## src/rtl/alu_stage_seq_if.sv

```systemverilog
// Request/result bundle between the multicycle control FSM and the registered execute-stage ALU.
interface alu_stage_seq_if #(
  parameter int WIDTH = 32
);
  logic             In_valid;
  logic             In_ready;
  logic [WIDTH-1:0] RF_A;
  logic [WIDTH-1:0] RF_B;
  logic [WIDTH-1:0] Immed;
  logic             ALU_Bin_sel;
  logic [WIDTH-1:0] lui_out;
  logic             lui;
  logic [3:0]       ALU_func;
  logic [WIDTH-1:0] ALU_out;
  logic             Zero;
  logic             Ovf;
  logic             Out_valid;
  logic             Busy;

  modport master (
    output In_valid, RF_A, RF_B, Immed, ALU_Bin_sel, lui_out, lui, ALU_func,
    input  In_ready, ALU_out, Zero, Ovf, Out_valid, Busy
  );

  modport slave (
    input  In_valid, RF_A, RF_B, Immed, ALU_Bin_sel, lui_out, lui, ALU_func,
    output In_ready, ALU_out, Zero, Ovf, Out_valid, Busy
  );
endinterface

```

## src/rtl/alu_stage_seq.sv

```systemverilog
// Registered execute-stage ALU: single-op latency 1, MULU latency WIDTH (shift-add, one bit per clock).
// In_ready drops while a multiply runs; requests seen while busy are dropped, not queued.
module alu_stage_seq #(
  parameter int WIDTH = 32,
  parameter int CNT_W = 6
) (
  input  logic          Clk,
  input  logic          Reset,
  alu_stage_seq_if.slave bus
);
  localparam logic [3:0] F_ADD  = 4'b0000;
  localparam logic [3:0] F_SUB  = 4'b0001;
  localparam logic [3:0] F_AND  = 4'b0010;
  localparam logic [3:0] F_OR   = 4'b0011;
  localparam logic [3:0] F_NOT  = 4'b0100;
  localparam logic [3:0] F_NAND = 4'b0101;
  localparam logic [3:0] F_NOR  = 4'b0110;
  localparam logic [3:0] F_MULU = 4'b0111;
  localparam logic [3:0] F_SRA  = 4'b1000;
  localparam logic [3:0] F_SLL  = 4'b1001;
  localparam logic [3:0] F_SRL  = 4'b1010;
  localparam logic [3:0] F_ROL  = 4'b1100;
  localparam logic [3:0] F_ROR  = 4'b1101;

  typedef enum logic {IDLE, MUL} state_t;

  state_t           state_q, state_d;
  logic [WIDTH-1:0] mcand_q, mplr_q, acc_q;
  logic [CNT_W-1:0] cnt_q;

  logic             accept, is_mulu, mul_last;
  logic [WIDTH-1:0] a, opb, sum, diff, res, acc_add;
  logic             res_ovf;

  assign a        = bus.RF_A;
  assign opb      = bus.lui ? bus.lui_out : (bus.ALU_Bin_sel ? bus.Immed : bus.RF_B);
  assign sum      = a + opb;
  assign diff     = a - opb;
  assign is_mulu  = (bus.ALU_func == F_MULU);
  assign accept   = bus.In_valid && (state_q == IDLE);
  assign mul_last = (state_q == MUL) && (cnt_q == CNT_W'(WIDTH - 1));
  assign acc_add  = acc_q + (mplr_q[0] ? mcand_q : '0);

  always_comb begin
    res     = '0;
    res_ovf = 1'b0;
    case (bus.ALU_func)
      F_ADD: begin
        res     = sum;
        res_ovf = (a[WIDTH-1] == opb[WIDTH-1]) && (sum[WIDTH-1] != a[WIDTH-1]);
      end
      F_SUB: begin
        res     = diff;
        res_ovf = (a[WIDTH-1] != opb[WIDTH-1]) && (diff[WIDTH-1] != a[WIDTH-1]);
      end
      F_AND:  res = a & opb;
      F_OR:   res = a | opb;
      F_NOT:  res = ~a;
      F_NAND: res = ~(a & opb);
      F_NOR:  res = ~(a | opb);
      F_SRA:  res = {a[WIDTH-1], a[WIDTH-1:1]};
      F_SLL:  res = {a[WIDTH-2:0], 1'b0};
      F_SRL:  res = {1'b0, a[WIDTH-1:1]};
      F_ROL:  res = {a[WIDTH-2:0], a[WIDTH-1]};
      F_ROR:  res = {a[0], a[WIDTH-1:1]};
      default: begin
        res     = '0;
        res_ovf = 1'b0;
      end
    endcase
  end

  always_ff @(posedge Clk) begin
    if (Reset) state_q <= IDLE;
    else       state_q <= state_d;
  end

  always_comb begin
    state_d = state_q;
    case (state_q)
      IDLE:    if (accept && is_mulu) state_d = MUL;
      MUL:     if (mul_last)          state_d = IDLE;
      default:                        state_d = IDLE;
    endcase
  end

  always_comb begin
    bus.Busy     = (state_q == MUL);
    bus.In_ready = (state_q == IDLE);
  end

  // The final iteration's sum is written straight to ALU_out so completion lands on edge N+WIDTH.
  always_ff @(posedge Clk) begin
    if (Reset) begin
      bus.ALU_out   <= '0;
      bus.Zero      <= 1'b1;
      bus.Ovf       <= 1'b0;
      bus.Out_valid <= 1'b0;
      mcand_q       <= '0;
      mplr_q        <= '0;
      acc_q         <= '0;
      cnt_q         <= '0;
    end else begin
      bus.Out_valid <= 1'b0;
      if (accept) begin
        if (is_mulu) begin
          mcand_q <= a;
          mplr_q  <= opb;
          acc_q   <= '0;
          cnt_q   <= '0;
        end else begin
          bus.ALU_out   <= res;
          bus.Zero      <= (res == '0);
          bus.Ovf       <= res_ovf;
          bus.Out_valid <= 1'b1;
        end
      end else if (state_q == MUL) begin
        acc_q   <= acc_add;
        mcand_q <= {mcand_q[WIDTH-2:0], 1'b0};
        mplr_q  <= {1'b0, mplr_q[WIDTH-1:1]};
        cnt_q   <= cnt_q + CNT_W'(1);
        if (mul_last) begin
          bus.ALU_out   <= acc_add;
          bus.Zero      <= (acc_add == '0);
          bus.Ovf       <= 1'b0;
          bus.Out_valid <= 1'b1;
        end
      end
    end
  end
endmodule

```

## src/flat_wrapper.sv

```systemverilog
// flat-port wrapper written by rule: the top's interface ports become plain ports
module alu_stage_seq_flat 
#(
  parameter int WIDTH = 32,
  parameter int CNT_W = 6
)
  (Clk, Reset, bus_In_valid, bus_RF_A, bus_RF_B, bus_Immed, bus_ALU_Bin_sel, bus_lui_out, bus_lui, bus_ALU_func, bus_In_ready, bus_ALU_out, bus_Zero, bus_Ovf, bus_Out_valid, bus_Busy);
  alu_stage_seq_if #(.WIDTH(WIDTH)) bus_i ();
  input  logic Clk;
  input  logic Reset;
  input wire logic [$bits(bus_i.In_valid)-1:0] bus_In_valid;
  input wire logic [$bits(bus_i.RF_A)-1:0] bus_RF_A;
  input wire logic [$bits(bus_i.RF_B)-1:0] bus_RF_B;
  input wire logic [$bits(bus_i.Immed)-1:0] bus_Immed;
  input wire logic [$bits(bus_i.ALU_Bin_sel)-1:0] bus_ALU_Bin_sel;
  input wire logic [$bits(bus_i.lui_out)-1:0] bus_lui_out;
  input wire logic [$bits(bus_i.lui)-1:0] bus_lui;
  input wire logic [$bits(bus_i.ALU_func)-1:0] bus_ALU_func;
  output wire logic [$bits(bus_i.In_ready)-1:0] bus_In_ready;
  output wire logic [$bits(bus_i.ALU_out)-1:0] bus_ALU_out;
  output wire logic [$bits(bus_i.Zero)-1:0] bus_Zero;
  output wire logic [$bits(bus_i.Ovf)-1:0] bus_Ovf;
  output wire logic [$bits(bus_i.Out_valid)-1:0] bus_Out_valid;
  output wire logic [$bits(bus_i.Busy)-1:0] bus_Busy;
  assign bus_i.In_valid = bus_In_valid;
  assign bus_i.RF_A = bus_RF_A;
  assign bus_i.RF_B = bus_RF_B;
  assign bus_i.Immed = bus_Immed;
  assign bus_i.ALU_Bin_sel = bus_ALU_Bin_sel;
  assign bus_i.lui_out = bus_lui_out;
  assign bus_i.lui = bus_lui;
  assign bus_i.ALU_func = bus_ALU_func;
  assign bus_In_ready = bus_i.In_ready;
  assign bus_ALU_out = bus_i.ALU_out;
  assign bus_Zero = bus_i.Zero;
  assign bus_Ovf = bus_i.Ovf;
  assign bus_Out_valid = bus_i.Out_valid;
  assign bus_Busy = bus_i.Busy;
  alu_stage_seq #(.WIDTH(WIDTH), .CNT_W(CNT_W)) u_core (.Clk(Clk), .Reset(Reset), .bus(bus_i));
endmodule
```

## config.mk

```make
export PLATFORM = ihp-sg13g2
export DESIGN_NAME = alu_stage_seq_flat
export DESIGN_NICKNAME = d
export VERILOG_FILES = /design/src/rtl/alu_stage_seq_if.sv /design/src/rtl/alu_stage_seq.sv /design/src/flat_wrapper.sv
export SDC_FILE = /design/constraint.sdc
export NUM_CORES = 1
export LEC_CHECK = 0
export BUFFER_PORTS_ARGS = -buffer_cell sg13g2_buf_1
export CORE_MARGIN = 24
export CORE_UTILIZATION = 45
export DETAILED_ROUTE_END_ITERATION = 8
export PLACE_DENSITY = 0.7
export REMOVE_ABC_BUFFERS = 1
export SLEW_MARGIN = 20
export SYNTH_ARGS = -nofsm -noshare
export SYNTH_HDL_FRONTEND = slang
export SYNTH_SLANG_ARGS = --single-unit
```

## constraint.sdc

```tcl
create_clock -name Clk -period 7.8 [get_ports Clk]
set_input_delay 0 -clock Clk [delete_from_list [all_inputs] [get_ports Clk]]
set_output_delay 0 -clock Clk [all_outputs]
set_load 0.01 [all_outputs]
```

# Word-level counts from Yosys, hierarchy flattened
# Cells that the tools add are included.
totals:
  regBits: 138
  inputBits: 137
  output_inout_bits: 37
classes:
  add_sub_neg: 4
  eq_ne: 19
  mux: 36
  bitwise: 6
  reduce_logical: 12
ops:
  columns: ["op", "n"]
  rows:
  - ["2-to-1 mux 32 bit", 16]
  - ["one-hot mux 32 bit (12 select lines)", 1]
  - ["NOT 32 bit", 3]
  - ["adder 32 bit", 2]
  - ["zero test 32 bit", 2]
  - ["bitwise AND 32 bit", 1]
  - ["bitwise OR 32 bit", 1]
  - ["subtractor 32 bit", 1]
  - ["== test 4 bit, second input constant", 5]
  - ["2-to-1 mux 6 bit", 3]
  - ["== test 4 x 3 -> 1 bit, second input constant", 4]
  - ["2-to-1 mux 1 bit", 14]
  - ["== test 4 x 2 -> 1 bit, second input constant", 2]
  - ["adder 6 x 1 -> 6 bit, second input constant", 1]
  - ["== test 6 x 5 -> 1 bit, second input constant", 1]
  - ["logical AND 1 bit", 5]
  - ["== test 4 x 1 -> 1 bit, second input constant", 1]
  - ["zero test 4 bit", 1]
  - ["!= test 2 bit, second input constant", 2]
  - ["one-hot mux 1 bit (2 select lines)", 2]
  - ["nonzero test 2 bit", 2]
  - ["!= test 1 bit", 3]
  - ["AND reduction 3 bit", 1]
  - ["AND reduction 2 bit", 1]
  - ["2 further kinds", 2]

# Longest topological paths before layout
# Gate-level depths: netlist (run 1).
depth:
  depth_word: 8
  mapped_depth: 27

# Worst setup path after synthesis (run 1)
# OpenSTA, ideal clock, no wires.
synth_path:
  path_type: "register to register"
  start: "register u_core.mcand_q[0]"
  end: "register, netlist name u_core.bus.Zero"
  t_arrival_ns: 2.833
  required_ns: 7.680
  slack_ns: 4.848
  path_stages_with_launch: 28
  n_path_buf: 9
  period_less_slack_ns: 2.952
  path_cell_list: "dfrbpq_1 buf_8 a221oi_1 or3_1 a21oi_2 buf_8 a21o_1 buf_4 nand4_1 buf_4 a221oi_1 a221oi_1 buf_2 a21oi_2 a221oi_1 buf_4 o21ai_1 buf_4 a221oi_1 buf_2 nand3b_1 nand4_1 buf_4 nand3b_1 nand4_1 xnor2_1 nor4_2 nand3b_1"
synth_via:
  elab_chain_cells: 6
synth_lines:
  columns: ["element", "line_no", "text"]
  rows:
  - ["start: declaration", "alu_stage_seq.sv:28", "logic [WIDTH-1:0] mcand_q, mplr_q, acc_q;"]
  - ["start signal: assignment", "alu_stage_seq.sv:119", "mcand_q <= {mcand_q[WIDTH-2:0], 1'b0};"]
  - ["2-to-1 mux 32 bit", "alu_stage_seq.sv:42", "assign acc_add = acc_q + (mplr_q[0] ? mcand_q : '0);"]
  - ["adder 32 bit", "alu_stage_seq.sv:42", null]
  - ["zero test 32 bit", "alu_stage_seq.sv:124", "bus.Zero <= (acc_add == '0);"]
  - ["2-to-1 mux 1 bit", "alu_stage_seq.sv:122", "if (mul_last) begin"]
  - ["2-to-1 mux 1 bit", "alu_stage_seq.sv:117", "end else if (state_q == MUL) begin"]
  - ["2-to-1 mux 1 bit", "alu_stage_seq.sv:105", "if (accept) begin"]
# No other way between the ends. The select of a mux whose other input is x is not followed.
# A chain may end at the register's enable or synchronous reset.

# Worst setup path in the final report (run 1)
layout_path:
  start: "register u_core.mplr_q[0]"
  end: "register, netlist name u_core.bus.Zero"
layout_via:
  elab_chain_cells: 6
layout_lines:
  columns: ["element", "line_no", "text"]
  rows:
  - ["start: declaration", "alu_stage_seq.sv:28", null]
  - ["start signal: assignment", "alu_stage_seq.sv:108", "mplr_q <= opb;"]
  - ["start signal: assignment", "alu_stage_seq.sv:120", "mplr_q <= {1'b0, mplr_q[WIDTH-1:1]};"]
  - ["2-to-1 mux 32 bit", "alu_stage_seq.sv:42", null]
  - ["adder 32 bit", "alu_stage_seq.sv:42", null]
  - ["zero test 32 bit", "alu_stage_seq.sv:124", null]
  - ["2-to-1 mux 1 bit", "alu_stage_seq.sv:122", null]
  - ["2-to-1 mux 1 bit", "alu_stage_seq.sv:117", null]
  - ["2-to-1 mux 1 bit", "alu_stage_seq.sv:105", null]
# No other way between the ends. The select of a mux whose other input is x is not followed.

==> results of run 1 <==
## cell usage after synthesis, drive strengths merged
library cell | n | area share
a21oi | 232 | 0.075
tiehi | 1 | 0.00025
nor2 | 288 | 0.072
a21o | 45 | 0.020
xnor2 | 93 | 0.046
and3 | 7 | 0.0031
nand2b | 35 | 0.011
nand4 | 31 | 0.012
nand2 | 189 | 0.047
or2 | 24 | 0.0075
and4 | 3 | 0.0016
dfrbpq | 138 | 0.23
o21ai | 277 | 0.086
a22oi | 95 | 0.035
nor2b | 35 | 0.011
and2 | 60 | 0.019
nand3b | 18 | 0.0079
nor4 | 21 | 0.0097
inv | 111 | 0.021
a221oi | 136 | 0.068
xor2 | 34 | 0.017
or3 | 9 | 0.0039
mux2 | 43 | 0.027
nand3 | 68 | 0.021
or4 | 8 | 0.0040
nor3 | 95 | 0.031
buf | 330 | 0.11
## per-layer routing
layer   GRT usage  up-vias  part of all wire
Metal5    0.00182        -            0.0080
Metal4    0.00958       59             0.089
Metal3      0.199     1165              0.46
Metal2      0.285     8723              0.45
Metal1          -     8958                 -
## critical path: cells and delay by family (launching register included)
| family | cells | cell delay, ns |
|---|---|---|
| AND/OR/NAND/NOR | 9 | 1.21 |
| buffers and inverters | 3 | 0.62 |
| flip-flops | 1 | 0.24 |
| XOR/XNOR | 1 | 0.17 |
| AO/OA/AOI/OAI | 7 | 1.84 |
## state kept, by name, summed over array words and instances, names as in the netlist
signal,flops
u_core.bus.Out_valid,1
u_core.bus.Zero,1
u_core.mcand_q,32
u_core.bus.Busy,1
u_core.acc_q,32
u_core.mplr_q,32
u_core.bus.Ovf,1
u_core.cnt_q,6
u_core.bus.ALU_out,32
## area by class of cell
cell class	instances	area, sq um
Tie cell	138	1000
Fill cell	3967	31700
Clock inverter	10	54.4
Timing Repair Buffer	411	3170
Clock buffer	49	1500
Multi-Input combinational cell	1846	18500
Sequential cell	138	6760
Inverter	111	619
## power by group through the flow
stage          Sequential, mW  Combinational [mW]  Clock [mW]
3_3_place_gp             1.02               0.449           0
4_1_cts                  1.01               0.468       0.905
3_5_place_dp             1.02               0.458           0
5_1_grt                  1.01               0.523       0.944
2_1_floorplan            1.02               0.286           0
6_report                 1.01               0.480       0.905
## logic make-up after synthesis
logic type	synth area share
AND/OR/NAND/NOR	0.261
AO/OA/AOI/OAI	0.284
buffers and inverters	0.131
flip-flops	0.232
XOR/XNOR	0.0634
multiplexers	0.0270
other	0.000250
## what timing repair did
action,CTS,global route
setup buffers,0,0
hold buffers,21,0
endpoints found under the hold margin,23,0
## how the worst min path moves through the flow
stage | startpoint | to | slack [ns]
after floorplan | Reset | u_core.cnt_q[1] | 0.05
after global placement | bus_RF_A[0] | u_core.mcand_q[0] | 0.20
after detailed placement | bus_RF_A[0] | u_core.mcand_q[0] | 0.20
after CTS | bus_lui_out[21] | u_core.mplr_q[21] | 0.001
after global routing | bus_lui_out[21] | u_core.mplr_q[21] | 0.02
final | bus_RF_A[13] | u_core.mcand_q[13] | 0.02
## metrics by stage
step / cell area (sq um) / setup WS [ns] / power, mW / utilization / hold slack, ns
2_1_floorplan: 26900 / 2.53 / 1.31 / - / 0.0527
3_3_place_gp: 29700 / 3.86 / 1.47 / 0.469 / 0.199
3_5_place_dp: 29700 / 3.69 / 1.48 / 0.469 / 0.203
4_1_cts: 31600 / 3.69 / 2.38 / 0.499 / 0.00112
5_1_grt: 31600 / 3.30 / 2.48 / 0.499 / 0.0224
6_report: 31600 / 3.59 / 2.39 / 0.499 / 0.0243
==> results.sh, run 1 <==
export IMPL_cts_root_buffer="buf_8"
export IMPL_crit_path_start="u_core.mplr_q[0]"
export IMPL_drv_slew=0
export IMPL_ys_types=42
export IMPL_ant_nets=0
export IMPL_comb_power_share=0.201
export IMPL_hold_depth=5
export IMPL_slew_headroom=0.611
export IMPL_finalWirelength_um=87000
export IMPL_cts_max_path_buffers=3
export IMPL_max_stage_delay_ns=0.53
export IMPL_tightest_slew_ns=0.975
export IMPL_wire_per_inst_um=32.2
export IMPL_vdd_drop_max_uv=2030
export IMPL_clock_sinks=138
export IMPL_dr_wl_metal3_um=39600
export IMPL_die_y_um=302
export IMPL_power_leakage_nw=2080
export IMPL_avgSynthCellArea_sq_um=12.0
export IMPL_final_common_cell="buf_1"
export IMPL_internal_power_mw=1.77
export IMPL_worst_r2r_setup_slack_ns=3.59
export IMPL_drive_gt1_frac=0.0329
export IMPL_crit_path_top_delay_cell="a221oi_1"
export IMPL_path_class="register to register"
export IMPL_num_antenna_cells=0
export IMPL_dp_cells=2623
export IMPL_fin_crit_sh=0.539
export IMPL_finClkSkew_ns=0.0121
export IMPL_layout_common_cells="390 x buf_1, 283 x nor2_1, 277 x o21ai_1, 219 x a21oi_1, 188 x nand2_1"
export IMPL_ys_seq_elements=138
export IMPL_fp_dieW_um=302
export IMPL_setup_viol=0
export IMPL_final_nets=2832
export IMPL_grt_start_max_net_pins=17
export IMPL_hold_class="input port to register"
export IMPL_overflow=0
export IMPL_cts_buffers=49
export IMPL_end_kind="register"
export IMPL_rr_worst_depth=20
export IMPL_max_freq_ghz=0.238
export IMPL_n_tap_cell=0
export IMPL_switching_power_mw=0.618
export IMPL_p_seq_frac=0.422
export IMPL_r2r_start="u_core.mplr_q[0]"
export IMPL_worst_path_max_fanout=8
export IMPL_syn2layout_area_growth_pct=8.70
export IMPL_finalWeightedCongestion=0.545
export IMPL_wl_metal2_um=39000
export IMPL_grt_pass1_vias=17600
export IMPL_portBuffers=173
export IMPL_worstPathCellList="buf_1, buf_1, buf_1, nand2_1, nand2_1, a221oi_1, nand4_1, a221oi_1, a221oi_1, a21oi_2, a221oi_1, o21ai_1, a221oi_1, nand3b_1, nand4_1, nand3b_1, nand4_1, xnor2_1, nor4_2, nand3b_1"
export IMPL_io_pin_count=174
export IMPL_ctsHtreeMaxLevel=5
export IMPL_rsz0062_at_grt="no"
export IMPL_max_cap_violations=0
export IMPL_grt_pass1_wl_um=128000
export IMPL_hold_viol=0
export IMPL_power_density_mw_per_mm2=75.8
export IMPL_antenna_found_initial=0
export IMPL_critical_path_arrival_ns=4.46
export IMPL_start_util=0.459
export IMPL_synth_cell_area_sq_mm=0.0291
export IMPL_worst_setup_path_start_kind="register"
export IMPL_num_rows=66
export IMPL_via_per_inst=6.99
export IMPL_p_sw_frac=0.258
export IMPL_drc_errors=0
export IMPL_syn_inst=2426
export IMPL_regToRegEndpoint="u_core.bus.Zero"
export IMPL_dr_pass1_iters=5
export IMPL_cts_clk_slew_worst_paths_ns=0.03
export IMPL_vias=18900
export IMPL_synth_seq_area_share=0.232
export IMPL_drtIter0Drc=1642
export IMPL_p_clk_frac=0.378
export IMPL_status="complete, but fails checks"
export IMPL_cts_resized=0
export IMPL_clk_latency_ns=0.38
export IMPL_dr_wl_metal4_um=7770
export IMPL_period_needed_ns=4.21
export IMPL_die_area_sq_mm=0.0913
export IMPL_yosysWarnings=1
export IMPL_hpwlAfterDp_um=70600
export IMPL_fp_coreArea_sq_mm=0.0633
export IMPL_cts_tree="built"
export IMPL_tns_ns=0
export IMPL_stdcell_count=2703
export IMPL_drv_fanout=1
export IMPL_cp_required_ns=8.06
export IMPL_violations="fanout limit"
export IMPL_grt_usage=0.122
export IMPL_endpoint="u_core.bus.Zero"
export IMPL_cpMostUsedCell="a221oi_1"
Power figures use the tool's default switching activity.
==> run 2, diff against run 1 <==
==> constraint.sdc (replaced) <==
create_clock -name Clk -period 4.3 [get_ports Clk]
set_input_delay 0 -clock Clk [delete_from_list [all_inputs] [get_ports Clk]]
set_output_delay 0 -clock Clk [all_outputs]
set_load 0.01 [all_outputs]
==> run 2 against run 1 <==
  * The flow still finishes with violations (fanout limit)
  * Critical path type unchanged
  * Register-to-register slack worse by 3.3 ns
  * Sequential power up 81%
  * Core utilization is essentially flat
  * Maximum frequency grew 3.8%
  * Clock power is 82% higher
  * Power rose by 82%
  * Die area unchanged
  * Sequential share of layout area hardly changed
  * Critical path depth unchanged
==> results.sh, run 2 (synthesis gave the netlist of run 1 again) <==
export IMPL_end_kind="register"
export IMPL_cts_buffers=49
export IMPL_pre_cts_ws_ns=0.318
export IMPL_via_per_inst=7.04
export IMPL_status="complete, but fails checks"
export IMPL_fp_dieW_um=302
export IMPL_clock_sinks=138
export IMPL_tightest_slew_ns=1.02
export IMPL_ctsHtreeMaxLevel=5
export IMPL_hold_end="u_core.mplr_q[20]"
export IMPL_grt_start_max_net_pins=17
export IMPL_regToRegEndpoint="u_core.bus.Zero"
export IMPL_vdd_drop_max_uv=5340
export IMPL_hold_viol=0
export IMPL_max_freq_ghz=0.247
export IMPL_grt_pass1_vias=17900
export IMPL_n_tap_cell=0
export IMPL_antenna_found_initial=0
export IMPL_finalWirelength_um=88100
export IMPL_tns_ns=0
export IMPL_layout_common_cells="399 x buf_1, 283 x nor2_1, 277 x o21ai_1, 219 x a21oi_1, 188 x nand2_1"
export IMPL_dr_wl_metal3_um=40500
export IMPL_dpl_cell_area_sq_mm=0.0298
export IMPL_num_fill_cells=3909
export IMPL_crit_path_top_delay_cell="a221oi_1"
export IMPL_die_area_sq_mm=0.0913
export IMPL_rsz0062_at_grt="no"
export IMPL_grt_usage=0.123
export IMPL_power_density_mw_per_mm2=138
export IMPL_worst_r2r_setup_slack_ns=0.25
export IMPL_fp_coreArea_sq_mm=0.0633
export IMPL_finalWeightedCongestion=0.549
export IMPL_finClkSkew_ns=0.0121
export IMPL_violations="fanout limit"
export IMPL_ant_nets=0
export IMPL_worstPathCellList="buf_2, buf_1, buf_1, a221oi_1, o21ai_1, nor2_2, a221oi_1, a221oi_1, a21oi_2, a221oi_1, buf_1, o21ai_1, a221oi_1, nand3b_1, nand4_1, nand3b_1, nand4_1, xnor2_1, nor4_2, nand3b_1"
export IMPL_wire_per_inst_um=32.5
export IMPL_r2r_start="u_core.mplr_q[0]"
export IMPL_hold_path_startpoint="bus_lui_out[20]"
export IMPL_cts_max_path_buffers=3
export IMPL_num_antenna_cells=0
export IMPL_multi_input_area_sq_mm=0.0185
export IMPL_hold_depth=4
export IMPL_overflow=0
export IMPL_rr_worst_depth=20
export IMPL_hpwlAfterDp_um=71200
export IMPL_worst_slack_ns=0.249
export IMPL_fin_crit_sh=0.942
export IMPL_max_stage_delay_ns=0.41
export IMPL_period_needed_ns=4.05
export IMPL_grt_pass1_wl_um=130000
export IMPL_cts_tree="built"
export IMPL_seqCellArea_sq_mm=0.00676
export IMPL_clk_latency_ns=0.38
export IMPL_die_y_um=302
export IMPL_path_class="register to register"
export IMPL_cpMostUsedCell="a221oi_1"
export IMPL_hold_class="input port to register"
export IMPL_dr_pass1_iters=5
export IMPL_whs_ns=0.0374
export IMPL_drv_slew=0
export IMPL_syn2layout_area_growth_pct=8.78
export IMPL_cts_root_buffer="buf_8"
export IMPL_final_area_sq_mm=0.0316
export IMPL_cts_resized=0
export IMPL_power_leakage_nw=2100
export IMPL_max_cap_violations=0
export IMPL_start_util=0.459
export IMPL_critical_path_arrival_ns=4.31
export IMPL_drc_errors=0
export IMPL_drtIter0Drc=1730
export IMPL_worst_setup_path_start_kind="register"
export IMPL_wl_metal2_um=39300
export IMPL_slew_headroom=0.594
export IMPL_finalPower_mw=4.36
export IMPL_final_common_cell="buf_1"
export IMPL_worst_path_max_fanout=8
export IMPL_num_rows=66
export IMPL_io_pin_count=174
export IMPL_vias=19100
export IMPL_stdcell_count=2710
export IMPL_dp_cells=2633
export IMPL_drive_gt1_frac=0.0332
export IMPL_portBuffers=173
export IMPL_setup_viol=0
export IMPL_dr_wl_metal4_um=7910
export IMPL_cp_required_ns=4.55
export IMPL_cts_clk_slew_worst_paths_ns=0.03
export IMPL_drv_fanout=1
export IMPL_fin_util=0.499
export IMPL_final_nets=2839
-- run 2: routing by layer --
| metal | global-route usage | share of wire |
|---|---|---|
| Metal2 | 0.287 | 0.45 |
| Metal3 | 0.202 | 0.46 |
| Metal4 | 0.0128 | 0.090 |
| Metal5 | 0.00125 | 0.0046 |
-- run 2: final cells by class --
type / instances / share of cell area
tie cells: 138 / 0.0317
multi-input cells: 1846 / 0.585
clock inverters: 10 / 0.00172
flip-flops and latches: 138 / 0.214
clock buffers: 49 / 0.0475
repair buffers: 418 / 0.101
inverters: 111 / 0.0196
-- run 2: power by group --
part / switching [mW] / internal (mW)
registers: 0.0263 / 1.80
clock network: 0.540 / 1.11
logic: 0.572 / 0.305
-- run 2: worst max-delay path, delay by kind of cell (launching register included) --
family,cells,cell delay (ns)
AO/OA/AOI/OAI,8,1.86
AND/OR/NAND/NOR,7,0.94
buffers and inverters,4,0.71
flip-flops,1,0.22
XOR/XNOR,1,0.18
-- run 2: worst max-delay path by stage --
stage / startpoint / slack [ns] / cells after the start / end
6_report: u_core.mplr_q[0] / 0.25 / 20 / u_core.bus.Zero
5_1_grt: u_core.mplr_q[0] / 0.04 / 21 / u_core.bus.Zero
4_1_cts: u_core.mplr_q[0] / 0.34 / 20 / u_core.bus.Zero
3_5_place_dp: bus_ALU_Bin_sel / 0.32 / 19 / u_core.bus.Zero
3_3_place_gp: bus_ALU_Bin_sel / 0.45 / 20 / u_core.bus.Zero
2_1_floorplan: u_core.bus.Busy / -0.97 / 16 / u_core.bus.Zero
-- run 2: timing repair --
item,in CTS,in global routing
hold buffers,18,0
setup buffers,0,0
hold endpoints to repair,23,0
==> run 3, diff against run 2 <==
--- a/config.mk
+++ b/config.mk
@@ -6,9 +6,10 @@
 export NUM_CORES = 1
 export LEC_CHECK = 0
 export BUFFER_PORTS_ARGS = -buffer_cell sg13g2_buf_1
-export CORE_MARGIN = 24
+export CORE_MARGIN = 17
 export CORE_UTILIZATION = 45
 export DETAILED_ROUTE_END_ITERATION = 8
+export GPL_TIMING_DRIVEN = 0
 export PLACE_DENSITY = 0.7
 export REMOVE_ABC_BUFFERS = 1
 export SLEW_MARGIN = 20
==> run 3 against run 2 <==
  * The run still ends with fanout limit unresolved
  * Clock-buffer cell count did not move
  * Register-to-register slack got worse by 0.11 ns
  * Clock skew fell by 0.0017 ns
  * Design area rose by 2.4%
  * First-iteration DRC count rose by 29%
  * Global-route usage rose by 2.1 points
  * Worst setup slack got worse by 0.11 ns
  * Sequential share of layout area fell by 0.50 points
  * Via count rose by 3.9%
  * Maximum frequency fell by 2.6%
  * Critical path depth rose by 3
==> results.sh, run 3 (synthesis gave the netlist of run 1 again) <==
export IMPL_status="complete, but fails checks"
export IMPL_violations="fanout limit"
export IMPL_rsz0062_at_grt="no"
export IMPL_worst_setup_path_start_kind="register"
export IMPL_power_leakage_nw=2060
export IMPL_seqCellArea_sq_mm=0.00676
export IMPL_cts_root_buffer="buf_8"
export IMPL_period_needed_ns=4.16
export IMPL_vdd_drop_max_uv=3160
export IMPL_path_class="register to register"
export IMPL_drc_errors=0
export IMPL_grt_pass1_vias=18000
export IMPL_fin_crit_sh=0.968
export IMPL_grt_usage=0.144
export IMPL_hold_class="input port to register"
export IMPL_critical_path_arrival_ns=4.41
export IMPL_setup_viol=0
export IMPL_ant_nets=0
export IMPL_overflow=0
export IMPL_die_area_sq_mm=0.0831
export IMPL_fp_dieW_um=288
export IMPL_ctsHtreeMaxLevel=5
export IMPL_wire_per_inst_um=34.1
export IMPL_grt_pass1_wl_um=138000
export IMPL_layout_common_cells="436 x buf_1, 281 x nor2_1, 277 x o21ai_1, 217 x a21oi_1, 187 x nand2_1"
export IMPL_vias=19800
export IMPL_final_common_cell="buf_1"
export IMPL_num_antenna_cells=0
export IMPL_cts_max_path_buffers=3
export IMPL_end_kind="register"
export IMPL_dpl_cell_area_sq_mm=0.0300
export IMPL_io_pin_count=174
export IMPL_stdcell_count=2785
export IMPL_max_freq_ghz=0.240
export IMPL_finClkSkew_ns=0.0105
export IMPL_portBuffers=173
export IMPL_drv_fanout=1
export IMPL_antenna_found_initial=1
export IMPL_die_y_um=288
export IMPL_hpwlAfterDp_um=75700
export IMPL_finalWirelength_um=94900
export IMPL_via_per_inst=7.12
export IMPL_finalPower_mw=4.41
export IMPL_slew_headroom=0.800
export IMPL_fin_util=0.512
export IMPL_power_density_mw_per_mm2=136
export IMPL_cts_tree="built"
export IMPL_clk_latency_ns=0.38
export IMPL_finalWeightedCongestion=0.531
export IMPL_clock_sinks=138
export IMPL_dp_cells=2666
export IMPL_cp_required_ns=4.55
export IMPL_tightest_slew_ns=0.501
export IMPL_multi_input_area_sq_mm=0.0186
export IMPL_grt_start_max_net_pins=17
export IMPL_drtIter0Drc=2228
export IMPL_num_fill_cells=3867
export IMPL_final_nets=2914
export IMPL_cts_clk_slew_worst_paths_ns=0.03
export IMPL_num_rows=66
export IMPL_hold_viol=0
export IMPL_worst_path_max_fanout=8
export IMPL_drv_slew=0
export IMPL_drive_gt1_frac=0.0510
export IMPL_n_tap_cell=0
export IMPL_dr_pass1_iters=5
export IMPL_max_cap_violations=0
export IMPL_cts_buffers=49
export IMPL_syn2layout_area_growth_pct=11.4
export IMPL_start_util=0.459
export IMPL_final_area_sq_mm=0.0324
export IMPL_fp_coreArea_sq_mm=0.0633
==> run 3: cell types whose count changed in the layout (fill, tap and decap cells not counted), moves of 2 or more <==
cell	before	now
dfrbpq_1	138	136
a21oi_2	13	15
buf_1	399	436
dfrbpq_2	0	2
nor4_2	5	10
a21oi_1	219	217
nor2_2	5	7
nor4_1	16	11
buf_2	1	28
nor2_1	283	281
buf_4	0	9
==> run 3: path summary, 6_finish.rpt <==
check	depth (start not counted)	from	slack [ns]	to
worst max-delay path	23	u_core.bus.Busy	0.14	u_core.bus.Zero
worst min-delay path	4	bus_lui_out[4]	0.05	u_core.mplr_q[4]
worst max register to register	23	u_core.bus.Busy	0.14	u_core.bus.Zero
worst min register to register	2	u_core.cnt_q[2]	0.30	u_core.cnt_q[2]
==> run 3: area by class of cell <==
class | instances | share of cell area
inverters | 111 | 0.0191
tie cells | 138 | 0.0309
clock inverters | 10 | 0.00168
clock buffers | 49 | 0.0464
multi-input cells | 1846 | 0.573
repair buffers | 493 | 0.120
flip-flops and latches | 138 | 0.209
==> run 3: per-layer routing <==
| metal | wire, um | GRT usage |
|---|---|---|
| Metal2 | 39900 | 0.331 |
| Metal3 | 42900 | 0.234 |
| Metal4 | 11600 | 0.0241 |
| Metal5 | 490 | 0.000408 |
==> run 3: power by group <==
| part | internal [mW] | switching, mW | total [mW] |
|---|---|---|---|
| clock network | 1.11 | 0.551 | 1.66 |
| logic | 0.317 | 0.600 | 0.917 |
| registers | 1.80 | 0.0251 | 1.83 |
==> run 3: timing repair <==
| action | CTS | global route |
|---|---|---|
| setup endpoints to repair | 14 | 8 |
| setup buffers | 19 | 27 |
| pin swaps | 15 | 16 |
| hold endpoints to repair | 19 | 0 |
| hold buffers | 19 | 0 |
| resized for setup | 28 | 19 |
==> run 3: worst max-delay path, cell delays in order (launching register included) <==
cell      delay, ns
dfrbpq_2       0.27
buf_4          0.16
inv_2          0.13
buf_2          0.19
buf_2          0.17
nand2_2        0.14
buf_1          0.16
nor2_1         0.12
buf_4          0.20
buf_4          0.18
nor2_2         0.09
buf_2          0.17
nor3_1         0.13
and2_1         0.12
nand4_1        0.17
nor2_1         0.11
nand4_1        0.28
nor4_2         0.15
and4_1         0.19
nand3_1        0.18
nor4_2         0.29
and4_1         0.23
nand3b_1       0.10
nand3b_1       0.07
==> run 3: through the flow <==
| stage | worst slack [ns] | TNS, ns | hold WS (ns) |
|---|---|---|---|
| final | 0.140 | 0 | 0.0470 |
| after detailed placement | -1.13 | -7.14 | 0.234 |
| after global routing | 0.00151 | 0 | 0.0171 |
| after floorplan | -0.965 | -0.965 | 0.0527 |
| after global placement | -5.94 | -266.17 | 0.235 |
| after CTS | 0.0367 | 0 | 0.00760 |
